--- src/rtl/if_agc_pkg.sv ---
// if_agc_pkg: shared state encoding and sample/gain limits for the IF AGC
package if_agc_pkg;
    typedef enum logic [1:0] {
        MANUAL  = 2'd0,
        MEASURE = 2'd1,
        DECIDE  = 2'd2,
        HOLD    = 2'd3
    } agc_state_e;
    localparam logic [1:0] GAIN_MIN = 2'd0;
    localparam logic [1:0] GAIN_MAX = 2'd3;
    localparam logic signed [5:0] CLIP_POS = 6'sb011111;
    localparam logic signed [5:0] CLIP_NEG = 6'sb100000;
endpackage

--- src/rtl/if_peak_detect.sv ---
// if_peak_detect: sample magnitude, running peak with clear, and clip flag
module if_peak_detect import if_agc_pkg::*; (
    input  logic              clk,
    input  logic              rst,
    input  logic signed [5:0] sample,
    input  logic              en,
    input  logic              clear,
    output logic [5:0]        peak,
    output logic              clip
);
    logic [5:0] mag, peak_d, peak_q;
    // magnitude (-32 maps to 32 in 6 unsigned bits), clip flag and next peak
    always_comb begin
        mag    = sample[5] ? 6'(-sample) : 6'(sample);
        clip   = (sample == CLIP_POS) || (sample == CLIP_NEG);
        peak_d = clear ? '0 : (en && mag > peak_q) ? mag : peak_q;
    end
    // peak register
    always_ff @(posedge clk) begin
        if (rst) peak_q <= '0;
        else     peak_q <= peak_d;
    end
    assign peak = peak_q;
endmodule

--- src/rtl/if_agc.sv ---
// if_agc: windowed-peak AGC stepping the IF filter gain, with manual mode and clip counter
module if_agc import if_agc_pkg::*; #(
    parameter int unsigned WIN_LOG2    = 10,
    parameter int unsigned HOLD_CYCLES = 256,
    parameter int unsigned HI_THRESH   = 28,
    parameter int unsigned LO_THRESH   = 8
) (
    input  logic              clk,
    input  logic              RST,
    input  logic signed [5:0] if_filt_in,
    input  logic              agc_en,
    input  logic [1:0]        manual_gain,
    input  logic              clip_clr,
    output logic [1:0]        gain_out,
    output logic              gain_changed,
    output logic [7:0]        clip_count,
    output logic [1:0]        agc_state
);
    localparam int unsigned HW = $clog2(HOLD_CYCLES);
    localparam logic [WIN_LOG2-1:0] WIN_LAST = '1;
    localparam logic [HW-1:0] HOLD_LAST = HW'(HOLD_CYCLES - 1);
    localparam logic [5:0] HI = 6'(HI_THRESH);
    localparam logic [5:0] LO = 6'(LO_THRESH);

    agc_state_e state_d, state_q;
    logic [WIN_LOG2-1:0] win_d, win_q;
    logic [HW-1:0] hold_d, hold_q;
    logic [1:0] gain_d, gain_q;
    logic changed_d, changed_q;
    logic [7:0] clip_d, clip_q;
    logic [5:0] peak;
    logic clip, pk_en, pk_clr;

    if_peak_detect u_peak (
        .clk    (clk),
        .rst    (RST),
        .sample (if_filt_in),
        .en     (pk_en),
        .clear  (pk_clr),
        .peak   (peak),
        .clip   (clip)
    );

    // FSM next state, window/hold counting and gain decision; dropping agc_en always wins
    always_comb begin
        state_d   = state_q;
        win_d     = '0;
        hold_d    = '0;
        gain_d    = gain_q;
        changed_d = 1'b0;
        pk_en     = 1'b0;
        pk_clr    = 1'b1;
        if (!agc_en) begin
            state_d = MANUAL;
            gain_d  = manual_gain;
        end else begin
            case (state_q)
                MANUAL: begin
                    state_d = MEASURE;
                    gain_d  = manual_gain;
                end
                MEASURE: begin
                    pk_en   = 1'b1;
                    pk_clr  = 1'b0;
                    win_d   = win_q + 1'b1;
                    state_d = (win_q == WIN_LAST) ? DECIDE : MEASURE;
                end
                DECIDE: begin
                    if (peak >= HI && gain_q != GAIN_MIN)      gain_d = gain_q - 1'b1;
                    else if (peak < LO && gain_q != GAIN_MAX)  gain_d = gain_q + 1'b1;
                    changed_d = (gain_d != gain_q);
                    state_d   = changed_d ? HOLD : MEASURE;
                end
                HOLD: begin
                    hold_d  = (hold_q == HOLD_LAST) ? '0 : hold_q + 1'b1;
                    state_d = (hold_q == HOLD_LAST) ? MEASURE : HOLD;
                end
                default: state_d = MANUAL;
            endcase
        end
        clip_d = clip_clr ? '0 : (clip && clip_q != 8'hff) ? clip_q + 1'b1 : clip_q;
    end

    // state, counters, gain, pulse and clip count registers
    always_ff @(posedge clk) begin
        if (RST) begin
            state_q   <= MANUAL;
            win_q     <= '0;
            hold_q    <= '0;
            gain_q    <= GAIN_MIN;
            changed_q <= 1'b0;
            clip_q    <= '0;
        end else begin
            state_q   <= state_d;
            win_q     <= win_d;
            hold_q    <= hold_d;
            gain_q    <= gain_d;
            changed_q <= changed_d;
            clip_q    <= clip_d;
        end
    end

    assign gain_out     = gain_q;
    assign gain_changed = changed_q;
    assign clip_count   = clip_q;
    assign agc_state    = state_q;
endmodule

--- config.mk ---
export PLATFORM = ihp-sg13g2
export DESIGN_NAME = if_agc
export DESIGN_NICKNAME = d
export VERILOG_FILES = /design/src/rtl/if_agc_pkg.sv /design/src/rtl/if_peak_detect.sv /design/src/rtl/if_agc.sv
export SDC_FILE = /design/constraint.sdc
export NUM_CORES = 1
export LEC_CHECK = 0
export BUFFER_PORTS_ARGS = -buffer_cell sg13g2_buf_4
export CAP_MARGIN = 20
export CORE_UTILIZATION = 42
export DETAILED_ROUTE_END_ITERATION = 8
export PLACE_DENSITY = 0.63
export SETUP_SLACK_MARGIN = 0.5
export SLEW_MARGIN = 20
export SYNTH_ARGS = -nofsm -noshare
export SYNTH_HDL_FRONTEND = slang
export SYNTH_SLANG_ARGS = --single-unit
--- constraint.sdc ---
create_clock -name clk -period 2 [get_ports clk]
set_clock_uncertainty 0.2 [all_clocks]
set_input_delay 0.3 -clock clk [delete_from_list [all_inputs] [get_ports clk]]
set_output_delay 0.3 -clock clk [all_outputs]
set_load 0.02 [all_outputs]
==> out/qor.txt, run 1 <==
Status: finished clean
R2R depth: 7
Combinational group share of total power: 0.060
Setup_tns: 0 ns
Clk root buf: buf_4
DP Wirelength: 4.163 mm
CTS sink cnt: 37
Slew headroom: 0.8805
# diodes: 0
Number of max-cap violations: 0
Most frequent CP cell: buf_1
Vias in the first global route: 1645
Post-synthesis cell type count: 32
GP Congestion: 0.4864
Crit start category: input port
Die Ht: 128.9 um
Crit Path Class: in2reg
Pin count of the biggest net entering global routing: 9
Cts hold-fix bufs: 0
First-pass GRT wire length: 9.100 mm
Stages on the worst setup path: 10
Fin util: 0.5427
Part of the power in registers: 0.707
Hold Slack: 0.03131 ns
Die area: 16620 um2
Clock latency on the worst-skew pair: 0.22 ns
Core Rows: 24
Sequential share of the synthesized area: 0.4892
DR DRC count: 0
R2r startpoint: win_q[0]
Detailed router's first-iteration violation count: 53
Slowest-stage cell, CP: nor3_2
Area grow syn2layout: 24.39%
Share of layout cells above drive strength 1: 0.1538
Maximum VDD drop: 3.170 mV
TritonCTS clock tree: built
Clock Path Buffers: 2
Tap cell count: 0
Cell type with the largest total area after synthesis: dfrbpq_1
Syn Inst Count: 229
Gr ovfl total: 0
CTS H-Tree Depth: 3
Antenna Nets Post-Route: 0
Drt via density: 5.183
Psw: 210.6 uW
Internal Power: 1.214 mW
# IOs: 25
Hold Vio Cnt, Final: 0
Hold Path Class: in2reg
Max frequency: 0.6705 GHz
Yosys warns: 1
Leakage: 262.4 nW
Antenna violations before repair: 0
Final nets: 323
Total Routed Length: 5.447 mm
Yosys reg bits: 37
RSZ-0062 raised after global routing: yes
Clk pin slew, worst setup/hold paths: 0.04 ns
Fillers: 486
Data required time of the worst path: 1.91 ns
Clock power share: 0.233
Drt pass-1 iters: 4
CP Capture Type: flip-flop
Worst Path Arrival: 1.40 ns
R2R Setup Slk: 0.61 ns
Setup crit end: u_peak.peak[0]
Ratio of final minimum period to clock period: 0.7457
RR Endpoint: agc_state[0]
Reg area: 1813 um2
Core area: 8491 um2
Power Density: 309.2 nW/um2
Tmin final: 1.491 ns
Global-route usage over all layers: 0.04936
Crit path from: if_filt_in[3]
Peak fanout along the critical path: 7
Die width: 128.9 um
Vias: 1617
Multi-input logic area: 1782 um2
Max Slew Vio Count: 0
Setup violations, final: 0
Area contributors post-synth: dfrbpq_1 49%, nor2_1 7.1%, xor2_1 5.5%, xnor2_1 4.3%, nand3_1 3.7%
Mapped cell area: 3705 um2
CTS buffer count: 9
DR WL/cell: 17.46 um
Synth top area share: 0.4892
Total power: 1.425 mW
Family with the most delay on the worst path: simple AND/OR/NAND/NOR gates
Max stage delay on crit path: 0.19 ns
Crit-path cells: buf_16 -> nor4_2 -> buf_1 -> nor2_1 -> a21oi_1 -> o21ai_1 -> buf_1 -> nor3_2 -> nor2_2 -> mux2_1
Max-fanout violation count: 0
Worst slew pin tran: 0.2997 ns
Worst path bufs/invs: 3
Syn avg cell area: 16.18 um2
IO Port Bufs: 24
Switching part of the total: 0.1478
Initial Util: 0.4363
## sequential cells by signal, summed over array words and instances, names as in the netlist
name,cells
gain_out,2
u_peak.peak,6
win_q,10
gain_changed,1
clip_count,8
agc_state,2
hold_q,8
## layout make-up
| type | instances | area share |
|---|---|---|
| Timing Repair Buffer | 40 | 0.1157 |
| Clock inverter | 3 | 0.003543 |
| Multi-Input combinational cell | 174 | 0.3866 |
| Tie cell | 37 | 0.05827 |
| Clock buffer | 9 | 0.02835 |
| Inverter | 12 | 0.01417 |
| Sequential cell | 37 | 0.3933 |
## logic make-up (layout without fill, tap and decap cells)
logic type / after synthesis / after routing / share of synthesized area
DFF: 37 / 37 / 0.4892
muxes: 1 / 1 / 0.004897
and+or+nand+nor: 112 / 112 / 0.2742
xor gates and xnor gates: 25 / 25 / 0.09795
other: 1 / 37 / 0.001959
buffers and inverters: 17 / 64 / 0.03379
AOI/OAI and AO/OA: 36 / 36 / 0.09792
## how the worst min path moves through the flow
stage / startpoint / endpoint / depth (start not counted)
floorplan: hold_q[7] / hold_q[7] / 2
global placement: hold_q[7] / hold_q[7] / 2
detailed placement: hold_q[7] / hold_q[7] / 2
CTS: RST / gain_out[0] / 2
global route: RST / gain_out[0] / 2
finish: RST / gain_out[1] / 2
## layout by cell type, fill, tap and decap left out, drive strengths merged
cell    Yosys  layout
inv        12      15
or4         2       2
and3        2       2
dfrbpq     37      37
tiehi       1      37
buf         5      49
nor2b       7       7
and4        2       2
xor2       14      14
a21oi      15      15
a221oi      4       4
xnor2      11      11
nand3      15      15
a22oi       2       2
mux2        1       1
nand2b      6       6
or2         2       2
or3         4       4
nor2       37      37
nor4        2       2
o21ai      15      15
nor3        3       3
nand3b      3       3
nand2      16      16
and2       11      11
## power groups by stage
stage	logic (mW)	clock network (mW)	registers, mW
final	0.0854	0.332	1.01
after global routing	0.0947	0.381	1.01
after CTS	0.0764	0.350	1.01
after detailed placement	0.0747	0	1.02
after global placement	0.0745	0	1.02
after floorplan	0.0482	0	1.02
## timing repair
item                                    in CTS  in global routing
pin swaps                                    1                 10
gates cloned                                 0                  0
endpoints found under the setup margin       2                 10
hold endpoints to repair                     0                  0
setup buffers                                3                  8
resized for setup                            0                  8
## per-stage QoR
step / worst slack, ns / instance area, um2 / instances
finish: 0.5086 / 4609 / 312
global route: 0.4497 / 4609 / 312
CTS: 0.5094 / 4471 / 304
detailed placement: 0.2346 / 4295 / 289
global placement: 0.2449 / 4295 / 289
floorplan: 0.4075 / 3992 / 265
## routing by layer
| metal | routed length [um] | vias up | share of wire | track usage |
|---|---|---|---|---|
| Metal1 | - | 926 | - | - |
| Metal2 | 2870 | 679 | 0.53 | 0.1189 |
| Metal3 | 2496 | 12 | 0.46 | 0.08141 |
| Metal4 | 79 | 0 | 0.015 | 0.001436 |
| Metal5 | 0 | - | 0 | 0 |
## cell usage after synthesis
cell / instances
dfrbpq_1: 37
nor2_1: 36
nand2_1: 16
nand3_1: 15
o21ai_1: 15
xor2_1: 14
a21oi_1: 13
inv_1: 12
and2_1: 11
xnor2_1: 11
nor2b_1: 7
nand2b_1: 6
a221oi_1: 4
buf_1: 3
nand3b_1: 3
a21oi_2: 2
a22oi_1: 2
and3_1: 2
nor3_1: 2
nor4_2: 2
or2_1: 2
or3_1: 2
or3_2: 2
or4_1: 2
and4_1: 1
and4_2: 1
buf_4: 1
buf_8: 1
mux2_1: 1
nor2_2: 1
nor3_2: 1
tiehi: 1
Power figures use the tool's default switching activity.
==> inputs of run 2 (changes only) <==
==> constraint.sdc (replaced) <==
create_clock -name clk -period 1.45 [get_ports clk]
set_clock_uncertainty 0.2 [all_clocks]
set_input_delay 0.2175 -clock clk [delete_from_list [all_inputs] [get_ports clk]]
set_output_delay 0.2175 -clock clk [all_outputs]
set_load 0.02 [all_outputs]
==> out/qor.txt, run 2 (synthesized netlist as in run 1, its figures left out) <==
Final nets: 380
Hold Crit Endpoint: agc_state[0]
Hold Path Origin: RST
Hold Path Class: in2reg
Clk root buf: buf_4
Maximum VDD drop: 2.695 mV
Gr ovfl total: 0
Tmin final: 1.397 ns
Max frequency: 0.7157 GHz
Drt pass-1 iters: 4
CTS buffer count: 9
First-pass GRT wire length: 10.48 mm
IO Port Bufs: 24
Clock Path Buffers: 2
RSZ-0062 raised after global routing: yes
Max Slew Vio Count: 0
Drt via density: 4.909
Hold Vio Cnt, Final: 0
Share of layout cells above drive strength 1: 0.3164
Worst slew pin tran: 0.1778 ns
Crit Path Class: in2reg
Area post-placement: 4483 um2
Slew headroom: 0.9291
R2R Setup Slk: 0.10 ns
R2r startpoint: u_peak.peak[1]
Die width: 128.9 um
Largest Register: win_q
Core area: 8491 um2
Leakage: 224.1 nW
Clock latency on the worst-skew pair: 0.23 ns
Vias in the first global route: 1838
Status: finished clean
GP Congestion: 0.4873
DR WL/cell: 17.54 um
CTS sink cnt: 37
Worst Hold Path Cells: 3
Crit start category: input port
Area grow syn2layout: 50.34%
Total power: 2.065 mW
DR DRC count: 0
Vias: 1831
Antenna Nets Post-Route: 0
Max-fanout violation count: 0
DP Wirelength: 4.238 mm
Commonest non-fill, non-tap cell in the layout: buf_1
Global-route usage over all layers: 0.05680
Final WS setup: 0.05269 ns
# IOs: 25
RR Endpoint: u_peak.peak[4]
Die Ht: 128.9 um
Die area: 16620 um2
Pin count of the biggest net entering global routing: 9
Power Density: 370.8 nW/um2
R2R depth: 8
Tap cell count: 0
Hold Slack: 0.03391 ns
Antenna violations before repair: 0
Setup violations, final: 0
Most frequent cells in the layout: 54 x buf_1, 37 x tiehi, 22 x dfrbpq_2
Initial Util: 0.4363
Detailed router's first-iteration violation count: 84
TritonCTS clock tree: built
Design area: 5570 um2
Worst Path Arrival: 1.30 ns
CTS H-Tree Depth: 3
Pre-CTS setup slack: -0.1911 ns
# diodes: 0
Number of max-cap violations: 0
Largest register FFs: 10
CP Capture Type: flip-flop
Peak fanout along the critical path: 5
Data required time of the worst path: 1.35 ns
Core Rows: 24
Clk pin slew, worst setup/hold paths: 0.04 ns
Total Routed Length: 6.542 mm
Ratio of final minimum period to clock period: 0.9637
Fillers: 430
run 2: cell count changes in the layout (fill, tap and decap cells not counted), moves of 14 or more:
cell      delta
buf_8       +18
nor2_1      -17
dfrbpq_2    +22
buf_4       -14
nor2_2      +17
dfrbpq_1    -22
buf_1       +39
run 2: how the worst max path moves through the flow:
stage / endpoint / slack, ns / cells past startpoint / start
floorplan: u_peak.peak[0] / -0.06 / 8 / if_filt_in[0]
global placement: u_peak.peak[0] / -0.17 / 8 / if_filt_in[3]
detailed placement: u_peak.peak[0] / -0.19 / 9 / if_filt_in[1]
CTS: u_peak.peak[2] / 0.10 / 10 / if_filt_in[3]
global route: u_peak.peak[4] / -0.007 / 12 / if_filt_in[1]
finish: u_peak.peak[2] / 0.05 / 11 / if_filt_in[0]
run 2: final cells by class:
type	count	area, um2	share of cell area
Timing Repair Buffer	97	1310	0.2352
Clock buffer	13	159.7	0.02866
Sequential cell	37	1853	0.3326
Tie cell	37	268.5	0.04821
Inverter	12	65.32	0.01173
Multi-Input combinational cell	174	1898	0.3407
Clock inverter	3	16.33	0.002932
run 2: worst max-delay path: stages:
cell and delay, ns:
buf_16 0.06, nor4_2 0.15, buf_2 0.12, nand2b_1 0.08, nand3b_1 0.08, o21ai_1 0.07
buf_1 0.10, o21ai_1 0.08, buf_2 0.11, or3_2 0.17, a21oi_2 0.05
run 2: routing by layer:
metal | global-route usage | wire length, um
Metal2 | 0.1491 | 3736
Metal3 | 0.08559 | 2727
Metal4 | 0 | 79
Metal5 | 0 | 0
run 2: repair_timing:
item	CTS	global route
hold endpoints to repair	2	0
pin swaps	20	21
endpoints found under the setup margin	48	50
setup buffers	36	12
gates resized for setup	49	30
hold buffers	4	0
run 2: power by group:
| part | switching (mW) | internal (mW) |
|---|---|---|
| Clock | 0.242 | 0.264 |
| Sequential | 0.00433 | 1.39 |
| Combinational | 0.0730 | 0.0926 |
run 2: per-stage QoR:
step,instances,TNS [ns],util
2_1_floorplan,265,-0.1283,-
3_5_place_dp,305,-1.011,0.5280
4_1_cts,361,0,0.6175
3_3_place_gp,305,-0.9327,0.5280
5_1_grt,373,-0.01826,0.6560
6_report,373,0,0.6560
==> inputs of run 3 (changes only) <==
--- a/config.mk
+++ b/config.mk
@@ -10,7 +10,6 @@
 export CORE_UTILIZATION = 42
 export DETAILED_ROUTE_END_ITERATION = 8
 export PLACE_DENSITY = 0.63
-export SETUP_SLACK_MARGIN = 0.5
 export SLEW_MARGIN = 20
 export SYNTH_ARGS = -nofsm -noshare
 export SYNTH_HDL_FRONTEND = slang
==> out/qor.txt, run 3 (synthesized netlist as in run 1, its figures left out) <==
Worst slew pin tran: 0.3223 ns
CTS sink cnt: 37
Max Slew Vio Count: 0
Pin count of the biggest net entering global routing: 9
Data required time of the worst path: 1.35 ns
Peak fanout along the critical path: 7
Combinational group share of total power: 0.066
Clock power share: 0.238
Initial Util: 0.4363
Total Routed Length: 5.830 mm
DR DRC count: 0
Core area: 8491 um2
Crit start category: input port
Hold Path Class: in2reg
Largest register FFs: 10
Reg area: 1814 um2
Power Density: 416.3 nW/um2
DR WL/cell: 17.30 um
Setup_tns: 0 ns
Ratio of final minimum period to clock period: 0.9691
Status: finished clean
# IOs: 25
GP Congestion: 0.4785
Detailed router's first-iteration violation count: 61
Internal Power: 1.683 mW
Number of max-cap violations: 0
Non-Filler Instances: 337
Core Rows: 24
Clk root buf: buf_4
Setup violations, final: 0
Global-route usage over all layers: 0.05261
CTS buffer count: 9
Crit Path Class: in2reg
GR Util Metal3: 0.08933
Vias in the first global route: 1777
Die Ht: 128.9 um
Largest Register: win_q
TritonCTS clock tree: built
Drt pass-1 iters: 4
Maximum VDD drop: 5.668 mV
Total power: 1.995 mW
# diodes: 0
First-pass GRT wire length: 9.871 mm
CTS H-Tree Depth: 3
Most frequent cells in the layout: 37 x tiehi, 36 x dfrbpq_1, 35 x nor2_1
Tmin final: 1.405 ns
R2R depth: 7
Die width: 128.9 um
Max frequency: 0.7117 GHz
Slew headroom: 0.8715
Worst Hold Path Cells: 3
Antenna Nets Post-Route: 0
Drt via density: 4.988
Clock latency on the worst-skew pair: 0.22 ns
GRT Max-Usage Layer: Metal2
Max-fanout violation count: 0
Leakage: 251.2 nW
Worst Path Arrival: 1.30 ns
Vias: 1681
Metal2 Resource Use GR: 0.1238
Clk pin slew, worst setup/hold paths: 0.04 ns
Hold Vio Cnt, Final: 0
RSZ-0062 raised after global routing: yes
Antenna violations before repair: 0
Die area: 16620 um2
Share of layout cells above drive strength 1: 0.1543
Gr ovfl total: 0
DP Wirelength: 4.535 mm
Final nets: 348
Clock Path Buffers: 2
Fillers: 485
Fin util: 0.5643
Post-Place Cells: 319
IO Port Bufs: 24
Multi-input logic area: 1771 um2
Commonest non-fill, non-tap cell in the layout: tiehi
Area grow syn2layout: 29.33%
CP Capture Type: flip-flop
Tap cell count: 0
Metal4 usage: 0.001149
Part of the power in registers: 0.696
Psw: 311.7 uW
Switching part of the total: 0.1563
Hold Slack: 0.04609 ns
==> run 3: power by group through the flow <==
stage	registers [mW]	clock network [mW]	logic (mW)
after floorplan	1.41	0	0.0663
after global placement	1.41	0	0.120
after detailed placement	1.41	0	0.121
after CTS	1.39	0.494	0.128
after global routing	1.39	0.529	0.147
final	1.39	0.475	0.131
==> run 3: critical path: stages <==
cell and delay [ns]:
buf_4 0.06, nor4_2 0.22, buf_1 0.13, a21oi_1 0.07
o21ai_1 0.13, buf_1 0.11, nor3_2 0.05, buf_8 0.09
or4_1 0.20, o21ai_1 0.04
==> run 3: timing repair <==
item	in CTS	in global routing
setup buffers	0	2
hold endpoints to repair	2	0
resized for setup	0	6
endpoints found under the setup margin	0	17
hold buffers	4	0
==> run 3: routing by layer <==
| layer | share of wire | wire [um] |
|---|---|---|
| Metal2 | 0.56 | 3236 |
| Metal3 | 0.44 | 2556 |
| Metal4 | 0.0063 | 37 |
| Metal5 | 0 | 0 |
==> run 3: per-stage QoR <==
stage | worst slack (ns) | instance area, um2
2_1_floorplan | -0.06051 | 3988
3_3_place_gp | -0.1513 | 4534
3_5_place_dp | -0.1800 | 4534
4_1_cts | 0.01931 | 4746
5_1_grt | -0.009564 | 4792
6_report | 0.04487 | 4792
==> run 3: final timing paths <==
check                                    from             end  slack [ns]
worst max-delay path            if_filt_in[2]  u_peak.peak[4]        0.04
worst min-delay path                   agc_en     gain_out[0]        0.05
worst max register to register       win_q[2]    agc_state[0]        0.10
worst min register to register      hold_q[7]       hold_q[7]        0.09
==> run 3: final cells by class <==
type,count,area share
flip-flops and latches,37,0.3786
multi-input cells,174,0.3696
repair buffers,65,0.1515
tie cells,37,0.05604
clock buffers,9,0.02726
inverters,12,0.01363
clock inverters,3,0.003408
